## config.mk

```make
export PLATFORM = ihp-sg13g2
export DESIGN_NAME = proc_control_unit_flat
export DESIGN_NICKNAME = d
export VERILOG_FILES = /design/src/rtl/proc_control_unit_pkg.sv /design/src/rtl/proc_control_unit_if.sv /design/src/rtl/proc_control_unit_dec3to8.sv /design/src/rtl/proc_control_unit.sv /design/src/flat_wrapper.sv
export SDC_FILE = /design/constraint.sdc
export NUM_CORES = 1
export LEC_CHECK = 0
export BUFFER_PORTS_ARGS = -buffer_cell sg13g2_buf_2
export CORE_UTILIZATION = 35
export DETAILED_ROUTE_END_ITERATION = 6
export PLACE_DENSITY = 0.7
export REMOVE_ABC_BUFFERS = 1
export SLEW_MARGIN = 40
export SYNTH_ARGS = -nofsm -noshare
export SYNTH_HDL_FRONTEND = slang
export SYNTH_SLANG_ARGS = --single-unit
```

## constraint.sdc

```tcl
create_clock -name Clock -period 1.45 [get_ports Clock]
set_input_delay 0.145 -clock Clock [delete_from_list [all_inputs] [get_ports Clock]]
set_output_delay 0.145 -clock Clock [all_outputs]
set_load 0.005 [all_outputs]
```

## src/rtl/proc_control_unit_pkg.sv

```systemverilog
// Shared types and constants for the processor control unit.
//   opcode_t : instruction opcodes (1xx is reserved and decoded as a nop)
//   state_t  : control FSM states T0..T3
//   BUS_*    : outer bus source select encodings
//   *_HI/_LO : field positions inside the 9-bit instruction register
package proc_pkg;

    typedef enum logic [2:0] {
        MV  = 3'b000,
        MVI = 3'b001,
        ADD = 3'b010,
        SUB = 3'b011
    } opcode_t;

    typedef enum logic [1:0] {
        T0 = 2'd0,
        T1 = 2'd1,
        T2 = 2'd2,
        T3 = 2'd3
    } state_t;

    localparam logic [1:0] BUS_REG = 2'b00;
    localparam logic [1:0] BUS_DIN = 2'b01;
    localparam logic [1:0] BUS_G   = 2'b10;

    localparam int IR_W  = 9;
    localparam int OP_HI = 8;
    localparam int OP_LO = 6;
    localparam int RX_HI = 5;
    localparam int RX_LO = 3;
    localparam int RY_HI = 2;
    localparam int RY_LO = 0;

endpackage

```

## src/rtl/proc_control_unit_if.sv

```systemverilog
// Connection bundle between the control unit and the datapath.
//   Run, DIN            : datapath/sequencer -> control unit
//   IRin, Rin, Ain, Gin,
//   AddSub, reg_sel,
//   bus_src, Done,
//   instr_cnt, state    : control unit -> datapath (state is for debug/checkers)
// Handshake: Run is a request that is accepted only in T0; acceptance is
// signalled by IRin=1 in that same cycle, and completion by a one-cycle Done.
// Run is don't-care in every other cycle.
interface proc_control_unit_if #(
    parameter int DATA_W = 16,
    parameter int CNT_W  = 16
);
    import proc_pkg::*;

    logic              Run;
    logic [DATA_W-1:0] DIN;
    logic              IRin;
    logic [7:0]        Rin;
    logic              Ain;
    logic              Gin;
    logic              AddSub;
    logic [2:0]        reg_sel;
    logic [1:0]        bus_src;
    logic              Done;
    logic [CNT_W-1:0]  instr_cnt;
    state_t            state;

    // Control unit side
    modport master (
        input  Run, DIN,
        output IRin, Rin, Ain, Gin, AddSub, reg_sel, bus_src, Done, instr_cnt, state
    );

    // Datapath side
    modport slave (
        output Run, DIN,
        input  IRin, Rin, Ain, Gin, AddSub, reg_sel, bus_src, Done, instr_cnt, state
    );

endinterface

```

## src/rtl/proc_control_unit_dec3to8.sv

```systemverilog
// 3-bit binary to 8-bit one-hot decoder with enable; drives the register
// write enables so that at most one register is ever loaded.
//   en  : enable, output is all zero when low
//   sel : register index
//   y   : one-hot output
module dec3to8 (
    input  logic       en,
    input  logic [2:0] sel,
    output logic [7:0] y
);

    always_comb begin
        y = '0;
        if (en) y[sel] = 1'b1;
    end

endmodule

```

## src/rtl/proc_control_unit.sv

```systemverilog
// Sequencing control for the multicycle 16-bit processor datapath.
// Holds the instruction register and the T0..T3 FSM, and decodes the bus
// selects and load strobes for each step of mv / mvi / add / sub / nop.
//   Clock  : single clock, rising edge
//   Resetn : asynchronous active-low reset
//   bus    : master side of proc_control_unit_if (see interface header)
module proc_control_unit
    import proc_pkg::*;
#(
    parameter int DATA_W = 16,
    parameter int CNT_W  = 16
) (
    input  logic                 Clock,
    input  logic                 Resetn,
    proc_control_unit_if.master  bus
);

    state_t            state;
    logic [IR_W-1:0]   ir;
    logic [CNT_W-1:0]  cnt;

    logic [2:0] op;
    logic [2:0] rx;
    logic [2:0] ry;
    logic       is_alu;

    logic       irin;
    logic       rin_en;
    logic       ain;
    logic       gin;
    logic       addsub;
    logic [2:0] reg_sel;
    logic [1:0] bus_src;
    logic       done;

    // Only the low 9 bits of DIN carry an instruction.
    logic unused_din;
    assign unused_din = ^bus.DIN[DATA_W-1:IR_W];

    assign op     = ir[OP_HI:OP_LO];
    assign rx     = ir[RX_HI:RX_LO];
    assign ry     = ir[RY_HI:RY_LO];
    assign is_alu = (op == ADD) || (op == SUB);

    // Outputs decode straight from state and IR. IRin also looks at Run
    // and is gated by Resetn so nothing is strobed while reset is held.
    always_comb begin
        irin    = 1'b0;
        rin_en  = 1'b0;
        ain     = 1'b0;
        gin     = 1'b0;
        addsub  = 1'b0;
        reg_sel = 3'd0;
        bus_src = BUS_REG;
        done    = 1'b0;
        case (state)
            T0: irin = Resetn && bus.Run;
            T1: begin
                if (is_alu) begin
                    reg_sel = rx;
                    ain     = 1'b1;
                end else if (!op[2]) begin
                    rin_en = 1'b1;
                    done   = 1'b1;
                    if (op == MV) reg_sel = ry;
                    else          bus_src = BUS_DIN;
                end else begin
                    // reserved opcode: complete with no strobes
                    done = 1'b1;
                end
            end
            T2: begin
                reg_sel = ry;
                gin     = 1'b1;
                addsub  = (op == SUB);
            end
            T3: begin
                bus_src = BUS_G;
                rin_en  = 1'b1;
                done    = 1'b1;
            end
            default: ;
        endcase
    end

    always_ff @(posedge Clock or negedge Resetn) begin
        if (!Resetn) begin
            state <= T0;
            ir    <= '0;
            cnt   <= '0;
        end else begin
            if (done) cnt <= cnt + CNT_W'(1);
            case (state)
                T0: if (bus.Run) begin
                    ir    <= bus.DIN[IR_W-1:0];
                    state <= T1;
                end
                T1:      state <= is_alu ? T2 : T0;
                T2:      state <= T3;
                T3:      state <= T0;
                default: state <= T0;
            endcase
        end
    end

    dec3to8 u_rin_dec (
        .en  (rin_en),
        .sel (rx),
        .y   (bus.Rin)
    );

    assign bus.IRin      = irin;
    assign bus.Ain       = ain;
    assign bus.Gin       = gin;
    assign bus.AddSub    = addsub;
    assign bus.reg_sel   = reg_sel;
    assign bus.bus_src   = bus_src;
    assign bus.Done      = done;
    assign bus.instr_cnt = cnt;
    assign bus.state     = state;

endmodule
```

## src/flat_wrapper.sv

```systemverilog
// flat-port wrapper written by rule: the top's interface ports become plain ports
module proc_control_unit_flat import proc_pkg::*;
#(
    parameter int DATA_W = 16,
    parameter int CNT_W  = 16
)
  (Clock, Resetn, bus_Run, bus_DIN, bus_IRin, bus_Rin, bus_Ain, bus_Gin, bus_AddSub, bus_reg_sel, bus_bus_src, bus_Done, bus_instr_cnt, bus_state);
  proc_control_unit_if #(.DATA_W(DATA_W), .CNT_W(CNT_W)) bus_i ();
  input  logic Clock;
  input  logic Resetn;
  input wire logic [$bits(bus_i.Run)-1:0] bus_Run;
  input wire logic [$bits(bus_i.DIN)-1:0] bus_DIN;
  output wire logic [$bits(bus_i.IRin)-1:0] bus_IRin;
  output wire logic [$bits(bus_i.Rin)-1:0] bus_Rin;
  output wire logic [$bits(bus_i.Ain)-1:0] bus_Ain;
  output wire logic [$bits(bus_i.Gin)-1:0] bus_Gin;
  output wire logic [$bits(bus_i.AddSub)-1:0] bus_AddSub;
  output wire logic [$bits(bus_i.reg_sel)-1:0] bus_reg_sel;
  output wire logic [$bits(bus_i.bus_src)-1:0] bus_bus_src;
  output wire logic [$bits(bus_i.Done)-1:0] bus_Done;
  output wire logic [$bits(bus_i.instr_cnt)-1:0] bus_instr_cnt;
  output wire logic [$bits(bus_i.state)-1:0] bus_state;
  assign bus_i.Run = bus_Run;
  assign bus_i.DIN = bus_DIN;
  assign bus_IRin = bus_i.IRin;
  assign bus_Rin = bus_i.Rin;
  assign bus_Ain = bus_i.Ain;
  assign bus_Gin = bus_i.Gin;
  assign bus_AddSub = bus_i.AddSub;
  assign bus_reg_sel = bus_i.reg_sel;
  assign bus_bus_src = bus_i.bus_src;
  assign bus_Done = bus_i.Done;
  assign bus_instr_cnt = bus_i.instr_cnt;
  assign bus_state = bus_i.state;
  proc_control_unit #(.DATA_W(DATA_W), .CNT_W(CNT_W)) u_core (.Clock(Clock), .Resetn(Resetn), .bus(bus_i));
endmodule
```

==> summary.md, run 1 <==
| Metric | Value |
|---|---|
| Total die area | 0.0136 mm2 |
| RSZ-0062 raised after global routing | false |
| Vias | 1021 |
| Yosys warning total | 1 |
| Post-synthesis sequential area ratio | 0.565 |
| Vias in the first global route | between 1000 and 1500 |
| Total grt overflow | 0 |
| Hold path depth | 3 |
| Total GRT Usage | 0.0467 |
| Clk sink count | 27 |
| Synthesized area per cell | 18.0 um2 |
| Vias per std cell | 5.43 |
| Metal3 wire len | roughly 2400 um |
| Fmax | between 700 and 800 MHz |
| CP Capture Type | output port |
| Required time worst endpoint | 1310 ps |
| Setup Viol. Count Final | 0 |
| Latest clock arrival within the worst-skew pair | around 190 ps |
| HPWL after DPL | 3600 um |
| Largest net degree at the start of global routing | 9 |
| Placement Cell Area | approximately 0.0028 mm2 |
| Min Hold Slack | 109 ps |
| Metal2 wire length | 2020 um |
| Mapped Area | around 0.0023 mm2 |
| Worst hold path type | in -> reg |
| Routed Metal4 length | 18 um |
| Min Tclk post-route | around 1300 ps |
| Startpoint types | flop |
| WL/cell | 23.4 um |
| Synthesis-to-layout area growth | 22.3% |
| Leak pwr | between 0.2 and 0.25 uW |
| Final Total Pwr | 2210 uW |
| Slew headroom | 0.877 |
| First-pass GRT wire length | 7060 um |
| Clk slew on worst S/H paths | around 50 ps |
| Place WS | ~390 ps |
| Initial DRC Count | 48 |
| H-tree depth | 2 |
| # IOs | 55 |
| WS Path Type | reg -> out |
| Routed Antenna Nets | 0 |
| CTS resizes | 0 |
| Cts hold-fix bufs | 0 |
| CTS tree | built |
| Fraction of layout cells with a size suffix above 1 | 0.293 |
| Die Wd | between 100 and 150 um |
| Reg2Reg Depth | 4 |
| Tap cell count | 0 |
| Die height | 117 um |
| CP Max Fanout | 6 |
| Fin. Hold Viols | 0 |
| CTS buffer count | 5 |
| Final GP Congestion | 0.574 |
| Row cnt | 21 |
| PD cells | ~770 mW/mm2 |
| Max-fanout violation count | 0 |
| Worst Max-Slew Pin Slew | 310 ps |
| Period utilization | 0.863 |
| # nets final | 208 |
| Mapped Cells | 130 |
| Seq cells post-synth | 27 |
| Starting density of the core | 0.363 |
| CTS max path bufs | 2 |
| Data arrival, critical path | about 1100 ps |
| DR DRC count | 0 |
| Diodes inserted | 0 |
| DRT Pass-1 Iters | 4 |
| Slew Viols, Final | 0 |
| Post-CTS setup buffers | 0 |
| Port bufs | 47 |
| Max_cap viols | 0 |
| Antenna violations before repair | 0 |
| Final WL | 4400 um |
| Final Cell Area | ~0.0029 mm2 |
| Peak supply drop | 4.87 mV |
| Distinct cells, synth | 22 |
| Setup TNS | 0 ps |
| Total core area | 0.00644 mm2 |
| Clock Tree Root | buf_4 |
| Clk_skew | 2.09 ps |
| Outcome | completed |
| Fin worst setup slack | 199 ps |
==> worst max-delay path: stages (launching register included) <==
cell      delay (ps)
dfrbpq_1         240
nor2_1           220
nand3_1          140
nor2b_1          120
o21ai_1          110
buf_2            100
==> through the flow <==
stage,util,cells
after global placement,0.433,182
after floorplan,-,128
final,0.445,188
after global routing,0.445,188
after detailed placement,0.433,182
after CTS,0.445,188
==> metal layers <==
layer,up-vias,part of all wire,GRT usage
Metal2,435,0.46,0.103
Metal5,-,0,0
Metal4,0,0.0041,0
Metal1,581,-,-
Metal3,5,0.54,0.0852
==> synthesized netlist by cell type <==
library cell | count | area [um2]
xor2_1 | 3 | 43.5
nor2_1 | 7 | 50.8
a21oi_1 | 3 | 27.2
o21ai_1 | 11 | 99.8
buf_8 | 1 | 23.6
nor4_1 | 5 | 54.4
nand4_1 | 5 | 54.4
xnor2_1 | 13 | 189
nor2b_1 | 1 | 9.07
nand3_1 | 9 | 81.6
nor3_2 | 1 | 16.3
inv_1 | 11 | 59.9
mux2_1 | 2 | 36.3
or2_1 | 2 | 18.1
nor4_2 | 1 | 21.8
nor3_1 | 5 | 45.4
buf_2 | 1 | 9.07
dfrbpq_1 | 27 | 1320
nand2_1 | 18 | 131
a21oi_2 | 1 | 14.5
and2_1 | 2 | 18.1
and4_1 | 1 | 14.5
==> final cells by class <==
cell class              count  area, um2
inverters                  11       59.9
flip-flops and latches     27       1320
repair buffers             54        477
clock buffers               5       72.6
multi-input cells          90        925
fillers                   399       3580
clock inverters             1       5.44
==> path summary, 6_finish.rpt <==
| path | from | end | slack (ps) |
|---|---|---|---|
| setup / recovery | u_core.bus.state[1]$_DFFE_PN0P_ | bus_reg_sel[0] | 200 |
| hold / removal | bus_DIN[2] | u_core.ir[2]$_DFFE_PN0P_ | 110 |
| setup reg to reg | u_core.bus.instr_cnt[8]$_DFFE_PN0P_ | u_core.bus.instr_cnt[13]$_DFFE_PN0P_ | 390 |
| hold reg to reg | u_core.bus.instr_cnt[15]$_DFFE_PN0P_ | u_core.bus.instr_cnt[15]$_DFFE_PN0P_ | 290 |
| max in group asynchronous | Resetn | u_core.bus.instr_cnt[9]$_DFFE_PN0P_ | 1010 |
| min in group asynchronous | Resetn | u_core.ir[6]$_DFFE_PN0P_ | 200 |
==> kinds of logic after synthesis <==
group	count (synthesis)	share of synthesized area
xor gates and xnor gates	16	0.0992
buffers and inverters	13	0.0395
AOI/OAI and AO/OA	15	0.0605
DFF	27	0.565
and+or+nand+nor	57	0.220
muxes	2	0.0155
==> where the power goes <==
part / total, uW / internal [uW] / switching [uW]
combinational: 486 / 229 / 257
sequential: 1450 / 1300 / 150
clock: 272 / 129 / 142
==> cell usage in the layout (no fill, tap or decap), drive strengths merged, types with 2 or more instances in the layout <==
master / instances
dfrbpq: 27
o21ai: 11
xnor2: 13
or2: 2
and2: 2
nor2: 7
xor2: 3
nand3: 9
buf: 59
a21oi: 4
nor4: 6
nor3: 6
inv: 12
nand4: 5
mux2: 2
nand2: 18
==> flip-flops by register name (all words and copies together), names as in the netlist <==
| register | cells |
|---|---|
| u_core.ir | 9 |
| u_core.bus.state | 2 |
| u_core.bus.instr_cnt | 16 |
No activity file was read; power rests on OpenSTA's default activity.
==> run 2: changes to the inputs <==
Settings changed: CTS_BUF_LIST set to sg13g2_buf_8, GPL_TIMING_DRIVEN set to 0.
==> run 2 against run 1 <==
Net effect: clock power grew 58%; cell area rose by 1.8%; fmax grew 4.6%; largest power group unchanged; count of clock-buffer cells in the layout unchanged; highest routed layer unchanged; cell count rose by 0.53%; via count about the same; non-clock buffer count grew 1; total power grew 7.5%; die area is the same; combinational power rose by 2%; worst setup slack gained 55 ps.
==> summary.md, run 2 (synthesized netlist as in run 1, its figures left out) <==
| Metric | Value |
|---|---|
| H-tree depth | 2 (unchanged) |
| Sw frac | 0.246 (-0.00339) |
| Fin. Hold Viols | 0 (unchanged) |
| CP Capture Type | output port |
| Setup Viol. Count Final | 0 (unchanged) |
| Clk_skew | 2.62 ps (+0.523 ps) |
| CP Max Fanout | 8 (+2) |
| Power Internal | 1790 uW (+8.0%) |
| Reg2Reg Depth | 6 (+2) |
| Post-CTS setup buffers | 0 (unchanged) |
| Total grt overflow | 0 (unchanged) |
| Vias per std cell | 5.40 (-0.63%) |
| Latest clock arrival within the worst-skew pair | 140 ps (-50 ps) |
| WS Path Type | reg -> out |
| Initial DRC Count | 37 (-23%) |
| CTS resizes | 0 (unchanged) |
| R2r setup slk | 300 ps (-90 ps) |
| Port bufs | 47 (unchanged) |
| Sink of the worst hold path | u_core.ir[5]$_DFFE_PN0P_ |
| Total core area | 0.00644 mm2 (unchanged) |
| Slowest stage delay, CP | 190 ps (-50 ps) |
| Critical path cell sequence | buf_1, o21ai_1, or2_1, nor3_1, buf_2 |
| Max FFs per register | 16 (unchanged) |
| Clock Tree Root | buf_8 |
| Row cnt | 21 (unchanged) |
| Min Tclk post-route | 1200 ps (-54.8 ps) |
| Area of the multi-input gates | 925 um2 (unchanged) |
| Total die area | 0.0136 mm2 (unchanged) |
| Diodes inserted | 0 (unchanged) |
| Final Total Pwr | 2370 uW (+7.5%) |
| # IOs | 55 (unchanged) |
| Flop pwr share | 0.610 (-0.046) |
| Filler Cell Count | 393 (-1.5%) |
| Die height | 117 um (unchanged) |
| RSZ-0062 raised after global routing | false |
| Routed Antenna Nets | 0 (unchanged) |
| Largest net degree at the start of global routing | 9 (unchanged) |
| CTS tree | built |
| Startpoint types | flop |
| PD cells | 813 mW/mm2 (+5.5%) |
| Fraction of layout cells with a size suffix above 1 | 0.291 (-0.00155) |
| Final Cell Area | 0.00292 mm2 (+1.8%) |
| Register Area | 0.00132 mm2 (unchanged) |
| CTS buffer count | 5 (unchanged) |
| Leak pwr | 0.235 uW (-0.54%) |
| Total GRT Usage | 0.0491 (+0.00239) |
| Period utilization | 0.825 (-0.0378) |
| Most frequent cells in the layout | 47 x buf_2, 27 x dfrbpq_1, 18 x nand2_1 |
| Setup TNS | 0 ps (unchanged) |
| DRT Pass-1 Iters | 4 (unchanged) |
| Fmax | 836 MHz (+4.6%) |
| Die Wd | 117 um (unchanged) |
| Tap cell count | 0 (unchanged) |
| Sw Pwr | 582 uW (+6.0%) |
| Logic gate share of total power | 0.209 (-0.011) |
| Slowest-stage cell, CP | dfrbpq_1 |
| Placement Cell Area | 0.00279 mm2 (+0.26%) |
| Final WL | 4610 um (+4.7%) |
| Final GP Congestion | 0.576 (+0.38%) |
| Hold path depth | 3 (unchanged) |
| # nets final | 209 (+0.48%) |
| Worst Max-Slew Pin Slew | 294 ps (-15.8 ps) |
| Min Hold Slack | 164 ps (+54.7 ps) |
| Worst hold path type | in -> reg |
| Min-Delay Startpoint | bus_DIN[5] |
| Antenna violations before repair | 0 (unchanged) |
| Worst R2R Start | u_core.bus.state[0]$_DFFE_PN0P_ |
| Required time worst endpoint | 1310 ps (about the same) |
| CTS max path bufs | 2 (unchanged) |
| Vias | 1020 (-0.098%) |
| Max_cap viols | 0 (unchanged) |
| RR Endpoint | u_core.ir[2]$_DFFE_PN0P_ |
| Slew Viols, Final | 0 (unchanged) |
| Most common cell after layout, fill and taps aside | buf_2 |
| HPWL after DPL | 3740 um (+4.1%) |
| Slew headroom | 0.883 (+0.00628) |
| Outcome | completed |
| Data arrival, critical path | 1050 ps (-60 ps) |
| DR DRC count | 0 (unchanged) |
| Max-fanout violation count | 0 (unchanged) |
| Clk sink count | 27 (unchanged) |
| Synthesis-to-layout area growth | 24.6% |
| Clk slew on worst S/H paths | 30 ps (-20 ps) |
| Cts hold-fix bufs | 0 (unchanged) |
| First-pass GRT wire length | 7310 um (+3.5%) |
| Peak supply drop | 4.45 mV (-8.7%) |
| WL/cell | 24.4 um (+4.2%) |
| Starting density of the core | 0.363 (unchanged) |
| Clock power share | 0.181 (+0.058) |
| Vias in the first global route | 1089 (-2.2%) |
-- run 2: routing by layer --
layer | global-route usage | up-vias | routed length (um)
Metal5 | 0 | - | 0
Metal4 | 0 | 0 | 23
Metal3 | 0.0883 | 8 | 2410
Metal2 | 0.110 | 431 | 2170
Metal1 | - | 581 | -
-- run 2: worst max-delay path by stage --
stage / to / slack (ps) / startpoint / cells after the start
2_1_floorplan: u_core.ir[6]$_DFFE_PN0P_ / 510 / u_core.bus.state[0]$_DFFE_PN0P_ / 2
3_3_place_gp: bus_IRin / 340 / u_core.bus.state[0]$_DFFE_PN0P_ / 3
3_5_place_dp: u_core.ir[2]$_DFFE_PN0P_ / 300 / u_core.bus.state[0]$_DFFE_PN0P_ / 6
6_report: bus_Rin[5] / 250 / u_core.bus.state[0]$_DFFE_PN0P_ / 5
4_1_cts: bus_Rin[3] / 250 / u_core.bus.state[0]$_DFFE_PN0P_ / 5
5_1_grt: bus_Rin[3] / 160 / u_core.bus.state[0]$_DFFE_PN0P_ / 5
-- run 2: worst max-delay path, delay by kind of cell, from the launching register on --
| kind | cells | cell delay (ps) |
|---|---|---|
| AOI/OAI and AO/OA | 1 | 160 |
| buffers and inverters | 2 | 270 |
| and+or+nand+nor | 2 | 280 |
| DFF | 1 | 190 |
-- run 2: final cells by class --
class | instances | share of cell area
Sequential cell | 27 | 0.454
Multi-Input combinational cell | 90 | 0.317
Timing Repair Buffer | 55 | 0.166
Clock buffer | 5 | 0.0404
Inverter | 11 | 0.0205
Clock inverter | 1 | 0.00187
-- run 2: power groups by stage --
stage / clock (uW) / combinational, uW / sequential, uW
global placement: 0 / 467 / 1470
floorplan: 0 / 270 / 1430
finish: 429 / 495 / 1450
global route: 468 / 567 / 1480
CTS: 438 / 506 / 1450
detailed placement: 0 / 506 / 1460
-- run 2: per-stage QoR --
| step | setup slack [ps] | cells | utilization |
|---|---|---|---|
| floorplan | 510 | 128 | - |
| finish | 254 | 189 | 0.453 |
| global route | 158 | 189 | 0.453 |
| detailed placement | 303 | 183 | 0.434 |
| global placement | 336 | 175 | 0.425 |
| CTS | 250 | 189 | 0.453 |
==> run 3: changes to the inputs <==
Clock period 1.45 ns to 1.15 ns, I/O delays scaled along.
==> run 3 against run 2 <==
Net effect: count of clock-buffer cells in the layout unchanged; cell area is 2.4% higher; highest routed layer unchanged; non-clock buffer count rose by 6.
==> summary.md, run 3 (synthesized netlist as in run 1, its figures left out) <==
| Metric | Value |
|---|---|
| Final Total Pwr | 3040 uW (+28%) |
| Worst hold path type | in -> reg |
| Fraction of layout cells with a size suffix above 1 | 0.323 (+0.0321) |
| Slowest stage delay, CP | 190 ps (about the same) |
| Most frequent cells in the layout | 50 x buf_2, 26 x dfrbpq_1, 18 x nand2_1 |
| Vias per std cell | 5.37 (-0.51%) |
| Synthesis-to-layout area growth | 27.6% |
| Most common cell after layout, fill and taps aside | buf_2 |
| CP Capture Type | output port |
| Critical path cell sequence | buf_2, nor3_2, buf_2, and2_1, buf_2 |
| GR peak layer | Metal2 |
| Data arrival, critical path | 950 ps (-100 ps) |
| Tap cell count | 0 (unchanged) |
| Outcome | completed |
| Vias | 1047 (+2.6%) |
| Startpoint types | flop |
| Total grt overflow | 0 (unchanged) |
| Total core area | 0.00644 mm2 (unchanged) |
| Slew headroom | 0.887 (+0.00451) |
| Min Tclk post-route | ~1100 ps |
| WL/cell | 24.2 um (-0.81%) |
| Critical path's most frequent cell | buf_2 |
| Clk sink count | 27 (unchanged) |
| Fmax | between 900 and 1000 MHz |
| CTS buffer count | 5 (unchanged) |
| Initial DRC Count | 31 (-16%) |
| Required time worst endpoint | 1030 ps (-280 ps) |
| HPWL after DPL | 3740 um (unchanged) |
| First-pass GRT wire length | 7310 um (unchanged) |
| Port bufs | 47 (unchanged) |
| WS Path Type | reg -> out |
| Total GRT Usage | 0.0491 (unchanged) |
| Max FFs per register | 16 (unchanged) |
| Antenna violations before repair | 0 (unchanged) |
| Period utilization | 0.926 |
| Max_cap viols | 0 (unchanged) |
| DR DRC count | 0 (unchanged) |
| Clock Tree Root | buf_8 |
| Latest clock arrival within the worst-skew pair | 140 ps (about the same) |
| Grt Metal3 use | 0.0883 (unchanged) |
| Final WL | 4720 um (+2.3%) |
| Setup TNS | 0 ps (unchanged) |
| CTS max path bufs | 2 (unchanged) |
| Cts hold-fix bufs | 0 (unchanged) |
| Peak supply drop | 9.88 mV (+120%) |
| # nets final | 215 (+2.9%) |
| Max-fanout violation count | 0 (unchanged) |
| RSZ-0062 raised after global routing | true |
| Die Wd | 117 um (unchanged) |
| Starting density of the core | 0.363 (unchanged) |
| CP Max Fanout | 8 (unchanged) |
| H-tree depth | 2 (unchanged) |
| Setup Viol. Count Final | 0 (unchanged) |
| Sum of buffers and inverters on the critical path | 3 (+1) |
| Slowest-stage cell, CP | dfrbpq_1 |
| Row cnt | 21 (unchanged) |
| Die height | 117 um (unchanged) |
| Leak pwr | 0.232 uW (-1.3%) |
| Worst Max-Slew Pin Slew | 283 ps (-11.3 ps) |
| # IOs | 55 (unchanged) |
| Total die area | 0.0136 mm2 (unchanged) |
| Diodes inserted | 0 (unchanged) |
| Top delay family on crit path | buffers and inverters |
| Routed Antenna Nets | 0 (unchanged) |
| DRT Pass-1 Iters | 4 (unchanged) |
| Clk slew on worst S/H paths | 30 ps (about the same) |
| Metal2 Usage GRT | 0.110 (unchanged) |
| CTS tree | built |
| Vias in the first global route | 1090 (+0.092%) |
| Largest net degree at the start of global routing | 9 (unchanged) |
| Clk_skew | 2.86 ps (+0.241 ps) |
| Fin. Hold Viols | 0 (unchanged) |
| Final GP Congestion | 0.576 (unchanged) |
| PD cells | 1020 mW/mm2 (+25%) |
| Slew Viols, Final | 0 (unchanged) |
| Metal4 Use GR | 0 (unchanged) |
run 3: cell types whose count changed in the layout (fill, tap and decap cells not counted), sizes merged:
cell	delta
buf	+6
run 3: worst paths after layout:
path | to | depth (start not counted) | slack (ps) | startpoint
max | bus_IRin | 5 | 90 | u_core.bus.state[0]$_DFFE_PN0P_
min | u_core.ir[5]$_DFFE_PN0P_ | 3 | 130 | bus_DIN[5]
max in group asynchronous | u_core.bus.instr_cnt[10]$_DFFE_PN0P_ | 4 | 320 | Resetn
min in group asynchronous | u_core.bus.instr_cnt[9]$_DFFE_PN0P_ | 2 | 270 | Resetn
min reg2reg | u_core.bus.state[0]$_DFFE_PN0P_ | 1 | 260 | u_core.bus.state[0]$_DFFE_PN0P_
max reg2reg | u_core.bus.instr_cnt[7]$_DFFE_PN0P_ | 5 | 100 | u_core.bus.state[0]$_DFFE_PN0P_
run 3: stage by stage:
| step | instances | worst slack [ps] | instance area [um2] | utilization | hold WS [ps] |
|---|---|---|---|---|---|
| 4_1_cts | 190 | 9.98 | 2930 | 0.455 | 127 |
| 3_5_place_dp | 183 | 3.33 | 2790 | 0.434 | 250 |
| 3_3_place_gp | 175 | 66.2 | 2730 | 0.425 | 271 |
| 5_1_grt | 195 | 8.11 | 2990 | 0.464 | 125 |
| 2_1_floorplan | 128 | 210 | 2310 | - | 211 |
| 6_report | 195 | 85.3 | 2990 | 0.464 | 134 |
run 3: layout make-up:
class	count	area [um2]
multi-input cells	90	945
flip-flops and latches	27	1320
clock inverters	1	5.44
clock buffers	5	118
fillers	388	3450
inverters	11	59.9
repair buffers	61	533
run 3: layer usage:
metal	vias up	wire (um)	share of wire
Metal1	593	-	-
Metal2	452	2270	0.48
Metal3	2	2440	0.52
Metal4	0	3	0.00064
Metal5	-	0	0
run 3: report_power, final:
part           internal, uW  switching [uW]
clock                   324             216
sequential             1640             188
combinational           318             355
total                  2290             759
run 3: worst min-delay path, delay by kind of cell:
family,cells,cell delay [ps]
buffers and inverters,1,60
AOI/OAI and AO/OA,1,40
and+or+nand+nor,1,30
run 3: repair_timing:
action,in CTS,in global routing
setup endpoints to repair,10,18
setup buffers,1,5
pin swaps,0,2
resized for setup,2,6
